==> config.mk <==
export PLATFORM = asap7
export DESIGN_NAME = lfsr32
export DESIGN_NICKNAME = d
export VERILOG_FILES = /design/src/rtl/tb_sequencer_pkg.sv /design/src/rtl/tb_sequencer_lfsr32.sv
export SDC_FILE = /design/constraint.sdc
export NUM_CORES = 1
export LEC_CHECK = 0
export BUFFER_PORTS_ARGS = -buffer_cell BUFx2_ASAP7_75t_R
export CAP_MARGIN = 20
export CORE_MARGIN = 1
export CORE_UTILIZATION = 51
export CORNER = BC
export CTS_CLUSTER_SIZE = 24
export DETAILED_ROUTE_END_ITERATION = 12
export PLACE_DENSITY_LB_ADDON = 0.1
export RECOVER_POWER = 25
export SYNTH_ARGS = -nofsm -noshare
export SYNTH_HDL_FRONTEND = slang
export SYNTH_SLANG_ARGS = --single-unit
==> constraint.sdc <==
# times in ps, capacitances in fF
create_clock -name clk -period 130 [get_ports clk]
set_input_delay 6.5 -clock clk [delete_from_list [all_inputs] [get_ports clk]]
set_output_delay 6.5 -clock clk [all_outputs]
set_load 2 [all_outputs]
==> src/rtl/tb_sequencer_pkg.sv <==
// Shared definitions for the vector sequencer: FSM states, LFSR and operand constants.
// Latency: n/a (types and constants only).
// Backpressure: n/a.
package tb_sequencer_pkg;

  typedef enum logic [2:0] {
    IDLE  = 3'd0,
    LOAD  = 3'd1,
    DRIVE = 3'd2,
    WAIT  = 3'd3,
    CHECK = 3'd4,
    DONE  = 3'd5
  } state_e;

  localparam logic [31:0] LFSR_MASK    = 32'h80200003;
  localparam logic [31:0] OPB_XOR      = 32'hA5A5A5A5;
  localparam logic [31:0] LFSR_RST_VAL = 32'h00000001;
  localparam int          DEFAULT_LAT  = 2;
  localparam int          DEFAULT_CNTW = 16;

  // One step of the right-shifting Galois LFSR.
  function automatic logic [31:0] lfsr_next(input logic [31:0] s);
    lfsr_next = {1'b0, s[31:1]} ^ (s[0] ? LFSR_MASK : 32'h0);
  endfunction

endpackage

==> src/rtl/tb_sequencer_lfsr32.sv <==
// 32-bit Galois LFSR with synchronous load and step enable.
// Latency: state_o reflects a load or step one cycle after load_i/en_i.
// Backpressure: none; en_i gates stepping, load_i has priority over en_i.
// Ports: clk, reset (async active-low), load_i, en_i, seed_i[31:0], state_o[31:0].
module lfsr32
  import tb_sequencer_pkg::*;
(
  input  logic        clk,
  input  logic        reset,
  input  logic        load_i,
  input  logic        en_i,
  input  logic [31:0] seed_i,
  output logic [31:0] state_o
);

  logic [31:0] state_q;

  always_ff @(posedge clk or negedge reset) begin
    if (!reset) begin
      state_q <= LFSR_RST_VAL;
    end else if (load_i) begin
      state_q <= seed_i;
    end else if (en_i) begin
      state_q <= lfsr_next(state_q);
    end
  end

  assign state_o = state_q;

endmodule

==> asap7_excerpts/config.mk <==
# Some lines of asap7/config.mk
# The design's config.mk overrides what is set with ?=.
export DONT_USE_CELLS          = *x1p*_ASAP7* *xp*_ASAP7*
export DONT_USE_CELLS          += SDF* ICG*
export PLACE_DENSITY ?= 0.60
export MIN_ROUTING_LAYER       ?= M2
export MIN_CLK_ROUTING_LAYER   ?= M4
export MAX_ROUTING_LAYER       ?= M7
==> asap7_excerpts/tech.lef <==
# Some lines of asap7/lef/asap7_tech_1x_201209.lef
LAYER M1
  TYPE ROUTING ;
  DIRECTION VERTICAL ;
  PITCH 0.036 ;
  WIDTH 0.018 ;
END M1
LAYER M2
  TYPE ROUTING ;
  DIRECTION HORIZONTAL ;
  WIDTH 0.018 ;
  PITCH 0.045 0.036 ;
END M2
LAYER M3
  TYPE ROUTING ;
  DIRECTION VERTICAL ;
  PITCH 0.036 ;
  WIDTH 0.018 ;
END M3
LAYER M4
  TYPE ROUTING ;
  DIRECTION HORIZONTAL ;
  PITCH 0.048 ;
  WIDTH 0.024 ;
END M4
LAYER M5
  TYPE ROUTING ;
  DIRECTION VERTICAL ;
  PITCH 0.048 ;
  WIDTH 0.024 ;
END M5
LAYER M6
  TYPE ROUTING ;
  DIRECTION HORIZONTAL ;
  PITCH 0.064 ;
  WIDTH 0.032 ;
END M6
LAYER M7
  TYPE ROUTING ;
  DIRECTION VERTICAL ;
  PITCH 0.064 ;
  WIDTH 0.032 ;
  TYPE ROUTING ;
  DIRECTION VERTICAL ;
END M7
# Some lines of asap7/lef/asap7sc7p5t_28_R_1x_220121a.lef
SITE asap7sc7p5t
  CLASS CORE ;
  SIZE 0.054 BY 0.270 ;
END asap7sc7p5t
==> asap7_excerpts/setRC.tcl <==
# Some lines of asap7/setRC.tcl
# kohm/um and fF/um, for estimates until the routed wires are extracted.
set_layer_rc -layer M2 -resistance 4.62311E-02 -capacitance 1.84542E-01
set_layer_rc -layer M3 -resistance 3.63251E-02 -capacitance 1.53955E-01
set_layer_rc -layer M4 -resistance 2.03083E-02 -capacitance 1.89434E-01
set_layer_rc -layer M5 -resistance 1.93005E-02 -capacitance 1.71593E-01
set_layer_rc -layer M6 -resistance 1.18619E-02 -capacitance 1.76146E-01
set_layer_rc -layer M7 -resistance 1.25311E-02 -capacitance 1.47030E-01
set_wire_rc -signal -resistance 3.23151E-02 -capacitance 1.73323E-01
set_wire_rc -clock -resistance 5.13971E-02 -capacitance 1.44549E-01
==> asap7_excerpts/cells.lib <==
/* An excerpt, not the whole library; the values are those that the flow read. Cells: for some kinds
   of gate, the type with the most total area after synthesis of the first run. Some cells of the
   worst setup path after layout of the first run are included. Delay tables are given for some arcs
   of that path. The other tables are samples, cut to their first index points. All files have the
   units and conditions of the first. Everything else is left out. */
/* asap7/lib/NLDM/asap7sc7p5t_AO_RVT_FF_nldm_211120.lib.gz */
library (asap7sc7p5t_AO_RVT_FF_nldm_211120) {
  delay_model : table_lookup;
  capacitive_load_unit (1,ff);
  leakage_power_unit : "1pW";
  time_unit : "1ps";
  voltage_unit : "1V";
  nom_temperature : 0;
  nom_voltage : 0.77;
  operating_conditions (PVT_0P77V_0C) {
    process : 1;
    temperature : 0;
    voltage : 0.77;
  }
  cell (AO21x2_ASAP7_75t_R) {
    area : 0.10206;
    leakage_power () {
      value : 117.924;
    }
    pin (Y) {
      direction : output;
      function : "(A1 * A2) + (B)";
    }
    pin (A1) {
      direction : input;
      capacitance : 0.619635;
      rise_capacitance : 0.619635;
      fall_capacitance : 0.612907;
    }
    pin (A2) {
      direction : input;
      capacitance : 0.635558;
      rise_capacitance : 0.635482;
      fall_capacitance : 0.635558;
    }
    pin (B) {
      direction : input;
      capacitance : 0.635811;
      rise_capacitance : 0.628616;
      fall_capacitance : 0.635811;
    }
  }
}
/* asap7/lib/NLDM/asap7sc7p5t_OA_RVT_FF_nldm_211120.lib.gz */
library (asap7sc7p5t_OA_RVT_FF_nldm_211120) {
  power_lut_template (power_template_7x7_x1) {
    variable_1 : input_transition_time;
    variable_2 : total_output_net_capacitance;
  }
  cell (OA211x2_ASAP7_75t_R) {
    area : 0.11664;
    leakage_power () {
      value : 109.87;
    }
    pin (Y) {
      direction : output;
      function : "(A1 * B * C) + (A2 * B * C)";
      internal_power () {
        related_pin : "C";
        when : "(!A1 * A2 * B)";
        rise_power (power_template_7x7_x1) {
          index_1 ("5, 10, 20");
          index_2 ("1.44, 2.88, 5.76");
          values ( \
            "0.241871, 0.248194, 0.257926", \
            "0.239628, 0.245737, 0.255553", \
            "0.236844, 0.242005, 0.245015" \
          );
        }
      }
    }
    pin (A1) {
      direction : input;
      capacitance : 0.541166;
      rise_capacitance : 0.536639;
      fall_capacitance : 0.541166;
    }
    pin (A2) {
      direction : input;
      capacitance : 0.570419;
      rise_capacitance : 0.570067;
      fall_capacitance : 0.570419;
    }
    pin (B) {
      direction : input;
      capacitance : 0.437017;
      rise_capacitance : 0.437017;
      fall_capacitance : 0.430291;
    }
    pin (C) {
      direction : input;
      capacitance : 0.447261;
      rise_capacitance : 0.447261;
      fall_capacitance : 0.439142;
    }
  }
}
/* asap7/lib/NLDM/asap7sc7p5t_SIMPLE_RVT_FF_nldm_211120.lib.gz */
library (asap7sc7p5t_SIMPLE_RVT_FF_nldm_250407) {
  lu_table_template (delay_template_7x7) {
    variable_1 : input_net_transition;
    variable_2 : total_output_net_capacitance;
  }
  cell (OR3x1_ASAP7_75t_R) {
    area : 0.08748;
    pin (Y) {
      direction : output;
      function : "(A) + (B) + (C)";
      timing () {
        related_pin : "C";
        timing_sense : positive_unate;
        timing_type : combinational;
        cell_fall (delay_template_7x7) {
          index_1 ("5, 10, 20, 40, 80, 160, 320");
          index_2 ("0.72, 1.44, 2.88, 5.76, 11.52, 23.04, 46.08");
          values ( \
            "19.7481, 22.3152, 26.5745, 33.9556, 47.627, 74.3527, 127.546", \
            "20.6325, 23.1986, 27.4568, 34.8433, 48.5186, 75.2448, 128.466", \
            "22.3352, 24.8895, 29.1497, 36.5426, 50.231, 76.9363, 130.167", \
            "24.8863, 27.5249, 31.9081, 39.4055, 53.1461, 79.8719, 133.097", \
            "28.8688, 31.6153, 36.1276, 43.787, 57.6517, 84.5071, 137.781", \
            "35.5537, 38.5003, 43.2339, 51.0964, 65.1403, 92.0723, 145.468", \
            "46.9844, 50.262, 55.4162, 63.687, 78.1133, 105.19, 158.615" \
          );
        }
      }
    }
    pin (A) {
      direction : input;
      capacitance : 0.653695;
      rise_capacitance : 0.653695;
      fall_capacitance : 0.652467;
    }
    pin (B) {
      direction : input;
      capacitance : 0.613187;
      rise_capacitance : 0.60146;
      fall_capacitance : 0.613187;
    }
    pin (C) {
      direction : input;
      capacitance : 0.646268;
      rise_capacitance : 0.633163;
      fall_capacitance : 0.646268;
    }
  }
}
/* asap7/lib/NLDM/asap7sc7p5t_SEQ_RVT_FF_nldm_220123.lib */
library (asap7sc7p5t_SEQ_RVT_FF_nldm_220123) {
  lu_table_template (delay_template_7x7) {
    variable_1 : input_net_transition;
    variable_2 : total_output_net_capacitance;
  }
  power_lut_template (passive_power_template_7x1) {
    variable_1 : input_transition_time;
  }
  cell (DFFASRHQNx1_ASAP7_75t_R) {
    area : 0.37908;
    leakage_power () {
      value : 190.671;
    }
    pin (QN) {
      direction : output;
      function : "IQN";
      timing () {
        related_pin : "CLK";
        timing_sense : non_unate;
        timing_type : rising_edge;
        cell_fall (delay_template_7x7) {
          index_1 ("5, 10, 20, 40, 80, 160, 320");
          index_2 ("0.72, 1.44, 2.88, 5.76, 11.52, 23.04, 46.08");
          values ( \
            "36.5224, 40.4407, 46.7566, 56.3899, 71.9257, 99.6584, 153.253", \
            "38.0546, 41.9779, 48.2945, 57.9249, 73.4601, 101.169, 154.744", \
            "40.8568, 44.7739, 51.0991, 60.73, 76.2625, 103.966, 157.508", \
            "45.0069, 48.9207, 55.2367, 64.8754, 80.4174, 108.155, 161.747", \
            "50.5199, 54.4289, 60.7485, 70.3828, 85.9414, 113.695, 167.257", \
            "57.7569, 61.6462, 67.9493, 77.5765, 93.1119, 120.851, 174.49", \
            "66.8251, 70.6945, 76.9778, 86.5942, 102.135, 129.85, 183.41" \
          );
        }
      }
    }
    pin (CLK) {
      direction : input;
      capacitance : 0.503152;
      rise_capacitance : 0.503152;
      fall_capacitance : 0.502958;
      internal_power () {
        when : "(!D * !RESETN * !SETN * !QN)";
        rise_power (passive_power_template_7x1) {
          index_1 ("5, 10, 20");
          values ( \
            "0.3345, 0.32966, 0.324972" \
          );
        }
      }
    }
    pin (D) {
      direction : input;
      capacitance : 0.623429;
      rise_capacitance : 0.623429;
      fall_capacitance : 0.620511;
    }
    pin (RESETN) {
      direction : input;
      capacitance : 0.802909;
      rise_capacitance : 0.802909;
      fall_capacitance : 0.800303;
    }
    pin (SETN) {
      direction : input;
      capacitance : 1.16446;
      rise_capacitance : 1.16211;
      fall_capacitance : 1.16446;
    }
    ff (IQN,IQNN) {
      clear : "!SETN";
      clocked_on : "CLK";
      next_state : "!D";
      preset : "!RESETN";
    }
  }
}
======== Word-level counts from Yosys, hierarchy flattened ========
Cells that the tools add are included.
word-level totals
  register bits after elaboration ......... 32
  output and inout bits ................... 32
  word-level logic and storage cells ...... 6
cells by class
  mux-type cells .......................... 3
  bitwise operators ....................... 1
  reductions and logical operators ........ 1
operators by type and width
  cell                   count
  two-way mux 32 bit     3
  XOR 31 x 32 -> 32 bit  1
  nonzero test 2 bit     1

======== Logic depth before layout (Yosys ltp) ========
Gate-level depths: netlist of the first run.
  word-level depth ........................ 4
  depth in mapped cells ................... 5
  gate-level depth less buffers ........... 3

======== Worst setup path after synthesis of the first run ========
No wires, ideal clock.
  path type ............................... reg2reg
  start ................................... register state_q[0] (netlist: state_o[0])
  end ..................................... register state_q[1] (netlist: state_o[1])
  library setup time ...................... 5.9 ps
  arrival ................................. 118.7 ps
  setup slack ............................. 5.3 ps
  stages on the path, launching flop included .. 4
  period minus slack after synthesis ...... 124.7 ps
  path through ............................ DFFASRHQNx1 -> XOR2x2 -> OR3x1 -> OA211x2
between the ends
  cells in the longest elaborated chain, start to end .. 4
ends and longest elaborated chain
  item                    RTL line                   RTL
  start, declared         tb_sequencer_lfsr32.sv:16  logic [31:0] state_q;
  start signal, assigned  tb_sequencer_lfsr32.sv:22  state_q <= seed_i;
  start signal, assigned  tb_sequencer_lfsr32.sv:24  state_q <= lfsr_next(state_q);
  two-way mux 32 bit      tb_sequencer_pkg.sv:23     lfsr_next = {1'b0, s[31:1]} ^ (s[0] ? LFSR_MASK : 32'h0);
  XOR 31 x 32 -> 32 bit   tb_sequencer_pkg.sv:23
  two-way mux 32 bit      tb_sequencer_lfsr32.sv:23  end else if (en_i) begin
  two-way mux 32 bit      tb_sequencer_lfsr32.sv:21  end else if (load_i) begin
No other way between the ends. The select of a mux whose other input is x is not followed.
A chain may end at the register's enable or synchronous reset.

======== Worst setup path in the final report of the first run ========
Same ends and word-level chain as after synthesis.

======== Cells and area after synthesis of the first run, for the excerpt's cell types ========
cells by type
  library cell                   count  area of all instances (µm²)
  DFFASRHQNx1                    32     12.131
  OA211x2                        32     3.732
  AO21x2                         29     2.960
  OR3x1                          4      0.350
  types not in the excerpt (11)  83     6.853
  total                          180    26.025

======== Slew, load and delay along the final worst setup path of the first run ========
Loads are pin plus wire capacitance. Wire resistance can move a delay away from a plain table lookup.
start of the path
  path type ............................... reg2reg
  launch clock arrival .................... 36.7 ps
arcs
  library cell  arc        edges         input wire delay (ps)  slew at the input (ps)  output load (fF)  arc delay (ps)  arrival at the output (ps)
  DFFASRHQNx1   CLK -> QN  rise -> fall  0.0                    20.7                    2.41              49.1            85.7
  BUFx3         A -> Y     fall -> fall  0.3                    24.9                    2.31              18.9            104.9
  XOR2x2        A -> Y     fall -> fall  0.3                    8.0                     0.79              18.5            123.6
  OR3x1         C -> Y     fall -> fall  0.1                    6.9                     0.50              19.3            143.0
  OA211x2       B -> Y     fall -> fall  0.0                    8.0                     0.66              25.0            168.0
at the end point
  arrival ................................. 168.0 ps
  data required time ...................... 162.6 ps
  setup slack ............................. -5.4 ps

==> results.toml, run 1 <==
[synthesis]
synth_top_area_share_pct = 46.6
synth_cell_types = 15
ys_ff_latch = 32
synth.cell_area_sq_um = 26.0
ys_warn_count = 1
avgSynthCellArea_sq_um = 0.145
synth_area_leader_cell = "DFFASRHQNx1"
yosysSeqAreaShare_pct = 46.6
synthCells = 180
yosys-top-cells-area = "DFFASRHQNx1, OA211x2, AO21x2"

[sta]
hold_viol = 0
max_freq_mhz = 7390
finalWorstSetupSlack_ps = -5.38
final-setup-viol-count = 3
rsz0062_at_grt = "yes"
max_slew.worst_pin.slew_ps = 66.5
min_period_ps = 135
timing.final.crit_share_pct = 104
finClkSkew_ps = 2.59
slew_viol_final = 0
relSlewSlack_pct = 79.2

[detailed_routing]
wl_per_cell_um = 1.48
routed_wl_um = 592
drc = 0
via_per_inst = 5.86
drt_pass1_iterations = 4
dr_total_vias = 2338
antenna_left = 0
drtIter0Drc = 57

[global_route]
grt_pass1_vias = 2276
grt_usage_pct = 8.91
grt_max_degree = 34
grt_pass1_wl_um = 979
gr-total-overflow = 0

[hold_path]
holdPathStages = 2
hp-class = "in -> reg"

[placed_design]
port_buffers = 67
place_ws_ps = 4.60
post-dp-hpwl_um = 382
gp_congestion = 0.547
dpl-instance-area_sq_um = 32.4
dp_cells = 323

[cts]
cts_root_buffer = "BUFx2"
cts_sinks = 32
cts_buffer_depth = 2
cts_tree = "built"
insertion_delay_ps = 37
htreeDepth = 2
clkTransAtPathRegs_ps = 21
cts-buffers-inserted = 5

[final_layout]
syn2layout_area_growth_pct = 46.8
instances_no_fill = 399
multi_input_area_sq_um = 10.2
seq_area_sq_um = 12.1
nFillCells = 261
finish.utilization_pct = 76.9
finalInstanceArea_sq_um = 38.2
drive_above_1_share_pct = 62.0
nNetsFinal = 383
largest_reg_flops = 32
num_antenna_cells = 0

[floorplanning]
core_sq_um = 49.7
die_w_um = 9.14
die_h_um = 9.14
die-area_sq_um = 83.6
rows = 26
io_pins = 68
initial_utilization_pct = 52.4

[worst_setup_path]
critPathRequiredTime_ps = 163
crit_end = "state_o[1]"
reg2reg_to = "state_o[1]"
reg2reg_from = "state_o[0]"
critPathKind = "reg -> reg"
rrSetupSlack_ps = -5
critPathLaunchType = "register"
worst_ep_arrival_time_ps = 168
end_kind = "register"
crit_start = "state_o[0]"
crit_path_max_fanout = 3
reg2reg_depth = 4

[run_status]
outcome = "finished, violations left"
violations = "negative setup slack"

[run]
cap_violations = 0

[pwr]
power.density_mw_per_mm2 = 24800
worst_ir_drop_vdd_v = 0.00604
leakagePower_uw = 0.0183
## metrics by stage
step / TNS (ps) / hold WS, ps / power, uW
6_report: -6.74 / 1.82 / 947
3_3_place_gp: 0 / 15.9 / 662
5_1_grt: -16.0 / 0.961 / 976
4_1_cts: -2.72 / 0.934 / 949
3_5_place_dp: 0 / 16.1 / 663
2_1_floorplan: 0 / -19.3 / 586
## cells by family after synthesis
kind of cell    count (synthesis)  synth area share, %
compound gates                 62                 26.4
buf+inv                        49                 14.1
xor+xnor                        2                 1.23
flops                          32                 46.6
other cells                     1                0.168
simple gates                   34                 11.5
## critical path: stages (launching register included)
cell	delay, ps
DFFASRHQNx1	49
BUFx3	19
XOR2x2	18
OR3x1	19
OA211x2	25
## worst min-delay path by stage
stage                start           to  slack, ps
floorplan            reset   state_o[0]        -19
global placement     reset   state_o[5]         16
detailed placement   reset   state_o[5]         16
CTS                 load_i  state_o[20]        0.9
global route        load_i  state_o[22]          1
finish              load_i  state_o[20]          2
## cell type report
| type | count | area share [%] |
|---|---|---|
| Sequential cell | 32 | 31.8 |
| Timing Repair Buffer | 143 | 27.9 |
| Multi-Input combinational cell | 98 | 26.6 |
| Inverter | 35 | 4.16 |
| Tap cell | 52 | 3.97 |
| Tie cell | 32 | 3.66 |
| Clock buffer | 7 | 1.87 |
## Yosys cell counts
library cell,number
INVx4,1
TIEHIx1,1
INVx1,34
DFFASRHQNx1,32
XOR2x2,2
AOI211x1,1
BUFx3,2
AND4x1,1
OR3x1,4
NAND2x1,29
AO21x2,29
OA211x2,32
BUFx6f,4
BUFx2,4
BUFx12f,4
## timing repair
item                                   CTS  global route
setup buffers                            2             0
hold buffers                            67             0
setup endpoints to repair                1             3
resized for setup                        2             0
endpoints found under the hold margin   50             0
## cell usage in the layout, fill, tap and decap left out, drive strengths merged
cell         n
AO21        29
BUF        150
AND4         1
AOI211       1
OA211       32
NAND2       29
INV         35
TIEHI       32
XOR2         2
DFFASRHQN   32
OR3          4
## routing by layer
layer	wire (um)	track usage, %
M7	0	0
M4	60	3.45
M5	36	4.15
M6	0	0
M3	292	17.7
M2	201	18.4
## where the power goes
group          internal [uW]  leakage, uW  total [uW]  switching (uW)
sequential               345      0.00377         374            29.0
combinational            187       0.0140         333             146
clock                    121     0.000522         240             119
(Power assumes the default switching activity.)
==> run 2: changes to the inputs <==
==> constraint.sdc (replaced) <==
# times in ps, capacitances in fF
create_clock -name clk -period 140 [get_ports clk]
set_input_delay 7 -clock clk [delete_from_list [all_inputs] [get_ports clk]]
set_output_delay 7 -clock clk [all_outputs]
set_load 2 [all_outputs]
==> run 2 against run 1 <==
Against the previous run: the flow now finishes without violations; combinational power shrank 9.3%; sequential power shrank 7.0%; sequential share of layout area grew 0.28 points; critical endpoint is now state_o[0]; register-to-register slack gained 13 ps; wire length shrank 1.5%; clock skew grew 0.63 ps; count of clock-buffer cells in the layout is the same.
==> results.toml, run 2 (same netlist as run 1, synthesis figures left out) <==
[run_status]
outcome = "completed"

[sta]
max_freq_mhz = 7520
min_period_ps = 133
max_slew.worst_pin.slew_ps = 62.3
relSlewSlack_pct = 80.5
hold_slack_ps = 2.47
timing.final.crit_share_pct = 95.0
final-setup-viol-count = 0
rsz0062_at_grt = "no"
slew_viol_final = 0
finalWorstSetupSlack_ps = 6.98
tns_ps = 0
hold_viol = 0
finClkSkew_ps = 3.22

[worst_setup_path]
reg2reg_from = "state_o[0]"
crit_start = "state_o[0]"
end_kind = "output pin"
critPathKind = "reg -> out"
critPathLaunchType = "register"
critical_path.top_delay_family = "flip-flops"
worst_ep_arrival_time_ps = 126
crit_path_max_fanout = 5
max_stage_delay_ps = 56
reg2reg_to = "state_o[21]"
rrSetupSlack_ps = 7
cp_num_buf_inv = 2
crit_chain = "INVx1 > BUFx2"
critPathRequiredTime_ps = 133
crit_end = "state_o[0]"
reg2reg_depth = 3
crit_slowest_cell = "DFFASRHQNx1"
cp.depth = 2

[global_route]
grt_max_degree = 34
grt_pass1_wl_um = 956
grt_pass1_vias = 2206
gr-total-overflow = 0
grt_usage_pct = 8.68

[pwr]
leakagePower_uw = 0.0180
worst_ir_drop_vdd_v = 0.00784
power.density_mw_per_mm2 = 22900

[placed_design]
gp_congestion = 0.554
place_ws_ps = 9.64
port_buffers = 67
post-dp-hpwl_um = 379

[final_layout]
nNetsFinal = 380
finish.utilization_pct = 76.2
largest_reg_flops = 32
layout_commonest_cell = "BUFx2"
drive_above_1_share_pct = 61.3
final_cell_mix = "BUFx2, INVx1, OA211x2, DFFASRHQNx1, TIEHIx1"
syn2layout_area_growth_pct = 45.5
num_antenna_cells = 0

[detailed_routing]
wl_per_cell_um = 1.47
dr_total_vias = 2299
routed_wl_um = 583
antenna_left = 0
drc = 0
drtIter0Drc = 37
drt_pass1_iterations = 4
via_per_inst = 5.81

[cts]
htreeDepth = 2
insertion_delay_ps = 37
clkTransAtPathRegs_ps = 21
ctsResizeCount = 0
cts_buffer_depth = 2
cts-buffers-inserted = 5
cts_root_buffer = "BUFx2"
cts_tree = "built"
cts_sinks = 32

[floorplanning]
die_w_um = 9.14
rows = 26
die_h_um = 9.14
initial_utilization_pct = 52.4
io_pins = 68
core_sq_um = 49.7
die-area_sq_um = 83.6

[run]
cap_violations = 0

[hold_path]
hp-class = "in -> reg"
[run 2: changes by cell type in the layout (fill, tap and decap cells not counted), sizes merged]
cell,delta
BUF,-3
[run 2: final cells by class]
class,count,area [sq um]
Clock buffer,7,0.671
Inverter,35,1.57
Fill cell,261,11.8
Sequential cell,32,12.1
Tie cell,32,1.40
Tap cell,52,1.52
Timing Repair Buffer,140,10.4
Multi-Input combinational cell,98,10.2
[run 2: stage by stage]
stage | cell area, sq um | total power [uW] | cells
6_report | 37.9 | 865 | 396
5_1_grt | 37.9 | 895 | 396
4_1_cts | 37.8 | 865 | 395
3_5_place_dp | 32.2 | 613 | 321
3_3_place_gp | 32.2 | 612 | 321
2_1_floorplan | 27.4 | 545 | 211
[run 2: what timing repair did]
| action | CTS | global route |
|---|---|---|
| hold buffers | 67 | 0 |
| endpoints found under the hold margin | 50 | 0 |
| setup buffers | 0 | 1 |
| endpoints found under the setup margin | 0 | 1 |
[run 2: routing by layer]
layer / wire length (um) / part of all wire [%] / GRT usage, %
M3: 285 / 49 / 17.0
M4: 55 / 9.4 / 3.64
M2: 207 / 36 / 18.0
M6: 0 / 0 / 0
M7: 0 / 0 / 0
M5: 36 / 6.2 / 3.90
[run 2: worst min path at each step]
stage | from | endpoint | cells after the start
global route | load_i | state_o[0] | 2
detailed placement | reset | state_o[5] | 1
finish | load_i | state_o[0] | 2
floorplan | reset | state_o[0] | 0
global placement | reset | state_o[5] | 1
CTS | load_i | state_o[0] | 2
[run 2: report_power, final]
group / switching (uW) / total (uW) / internal (uW)
registers: 28.1 / 348 / 320
clock network: 110 / 215 / 105
logic: 133 / 302 / 169
==> run 3: changes to the inputs <==
--- a/config.mk
+++ b/config.mk
@@ -5,6 +5,7 @@
 export SDC_FILE = /design/constraint.sdc
 export NUM_CORES = 1
 export LEC_CHECK = 0
+export ABC_AREA = 1
 export BUFFER_PORTS_ARGS = -buffer_cell BUFx2_ASAP7_75t_R
 export CAP_MARGIN = 20
 export CORE_MARGIN = 1
==> run 3 against run 2 <==
Against the previous run: sequential power is 3% lower; global-route usage grew 0.11 points; critical endpoint is now state_o[22]; clock power increased by 7%; maximum frequency is 5.7% higher.
==> results.toml, run 3 <==
[run_status]
outcome = "completed"

[sta]
final-setup-viol-count = 0
hold_viol = 0
min_period_ps = 126
timing.final.crit_share_pct = 89.9
relSlewSlack_pct = 80.2
max_slew.worst_pin.slew_ps = 63.5
slew_viol_final = 0
tns_ps = 0
max_freq_mhz = 7940
finClkSkew_ps = 3.34
rsz0062_at_grt = "no"

[pwr]
p_clk_share_pct = 25.6
p_switching_uw = 320
seqPwrFrac_pct = 37.5
combPwrFrac_pct = 36.9
internal-power_uw = 574
switching_share_pct = 35.8
worst_ir_drop_vdd_v = 0.00564
leakagePower_uw = 0.0206
power_uw = 894
power.density_mw_per_mm2 = 22300

[detailed_routing]
top_layer = "M5"
drc = 0
via_per_inst = 5.35
wl_m4_um = 58
drt_pass1_iterations = 3
dr_total_vias = 2259
wl_per_cell_um = 1.41
antenna_left = 0
dr_wl_m3_um = 284
drtIter0Drc = 8
wl_m2_um = 208
routed_wl_um = 595

[final_layout]
layout_commonest_cell = "BUFx2"
instances_no_fill = 422
syn2layout_area_growth_pct = 40.6
finish.utilization_pct = 73.9
drive_above_1_share_pct = 44.3
largest_reg_flops = 32
num_antenna_cells = 0
nFillCells = 320
final_cell_mix = "BUFx2, NAND2x1, INVx1"
nNetsFinal = 403

[synthesis]
synth_cell_types = 15
synth_common_cells = "NAND2x1, INVx1, DFFASRHQNx1"
yosys-top-cells-area = "DFFASRHQNx1, NAND2x1, AOI21x1"
synth_top_area_share_pct = 42.5
avgSynthCellArea_sq_um = 0.130
synth-main-ff-cell = "DFFASRHQNx1"
yosysSeqAreaShare_pct = 42.5
async_reset_ff_share_pct = 100
synth.most_common_cell = "NAND2x1"
synthCells = 220
synth_area_leader_cell = "DFFASRHQNx1"
synth.cell_area_sq_um = 28.5
ys_warn_count = 1
ys_ff_latch = 32

[cts]
htreeDepth = 2
cts-buffers-inserted = 5
cts_root_buffer = "BUFx2"
insertion_delay_ps = 37
cts_tree = "built"
ctsResizeCount = 0
cts_sinks = 32
cts_buffer_depth = 2
clkTransAtPathRegs_ps = 24

[hold_path]
min_to = "state_o[12]"
hp-class = "in -> reg"
holdPathStages = 5
hp-start = "seed_i[12]"

[floorplanning]
rows = 27
die_h_um = 9.48
die-area_sq_um = 89.9
die_w_um = 9.48
initial_utilization_pct = 52.5
io_pins = 68
core_sq_um = 54.3

[worst_setup_path]
reg2reg_from = "state_o[0]"
critPathRequiredTime_ps = 133
crit_chain = "INVx1 > BUFx2"
critPathKind = "reg -> out"
max_stage_delay_ps = 49
end_kind = "output pin"
cp_num_buf_inv = 2
critical_path.top_delay_family = "flip-flops"
critPathLaunchType = "register"
crit_path_max_fanout = 2
worst_ep_arrival_time_ps = 119
reg2reg_to = "state_o[1]"
crit_slowest_cell = "DFFASRHQNx1"
reg2reg_depth = 4
rrSetupSlack_ps = 21

[global_route]
grt_pass1_wl_um = 998
grt_max_degree = 29
grt_pass1_vias = 2429
grt_usage_pct = 8.79
gr-total-overflow = 0

[placed_design]
dp_cells = 368
post-dp-hpwl_um = 427
gp_congestion = 0.527
port_buffers = 67

[run]
cap_violations = 0
## run 3: repair_timing
| action | 4_1_cts | 5_1_grt |
|---|---|---|
| hold buffers | 44 | 1 |
| endpoints found under the setup margin | 1 | 0 |
| endpoints found under the hold margin | 50 | 1 |
| setup buffers | 1 | 0 |
## run 3: layout make-up
| cell class | count | area, sq um | area share [%] |
|---|---|---|---|
| clock inverters | 1 | 0.0729 | 0.182 |
| flip-flops and latches | 32 | 12.1 | 30.2 |
| repair buffers | 120 | 9.08 | 22.6 |
| tie cells | 32 | 1.40 | 3.49 |
| well taps | 54 | 1.57 | 3.92 |
| inverters | 35 | 1.56 | 3.89 |
| multi-input cells | 141 | 13.6 | 34.0 |
| clock buffers | 7 | 0.671 | 1.67 |
## run 3: worst max-delay path by stage
stage / cells past startpoint / from / slack [ps] / to
floorplan: 3 / state_o[0] / 28 / state_o[1]
global placement: 3 / state_o[0] / 25 / state_o[21]
detailed placement: 3 / state_o[0] / 23 / state_o[1]
CTS: 2 / state_o[22] / 13 / state_o[22]
global route: 2 / state_o[22] / 9 / state_o[22]
finish: 2 / state_o[22] / 14 / state_o[22]
## run 3: worst min-delay path, stage by stage
cell and delay (ps):
BUFx2 10, BUFx2 12, AND2x2 13, AOI21x1 5
NAND2x1 5
## run 3: kinds of logic (layout without fill, tap and decap cells)
kind of cell | count (synthesis) | after routing | share of synthesized area (%)
flip-flops | 32 | 32 | 42.5
XOR/XNOR | 3 | 3 | 1.69
other | 1 | 32 | 0.153
AND/OR/NAND/NOR | 103 | 103 | 31.8
buffers and inverters | 46 | 163 | 9.56
AO/OA/AOI/OAI | 35 | 35 | 14.3
## run 3: layer usage
layer  global-route usage, %  vias up
M4                      3.52       48
M5                      4.78        0
M1                         -      909
M7                         0        -
M2                      17.5     1167
M3                      17.5      135
M6                         0        0
## run 3: through the flow
stage               setup slack (ps)  hold slack [ps]  instance area, sq um
CTS                             13.1           0.0745                  40.1
global placement                24.7             16.0                  36.0
detailed placement              22.9             15.5                  36.0
global route                    9.30            0.429                  40.1
floorplan                       27.9            -18.8                  29.9
finish                          14.1            0.370                  40.1
## run 3: power groups by stage
| stage | logic, uW | registers, uW | clock network, uW |
|---|---|---|---|
| 5_1_grt | 347 | 338 | 238 |
| 4_1_cts | 331 | 336 | 229 |
| 3_3_place_gp | 294 | 345 | 0 |
| 2_1_floorplan | 210 | 344 | 0 |
| 6_report | 330 | 336 | 229 |
| 3_5_place_dp | 296 | 346 | 0 |
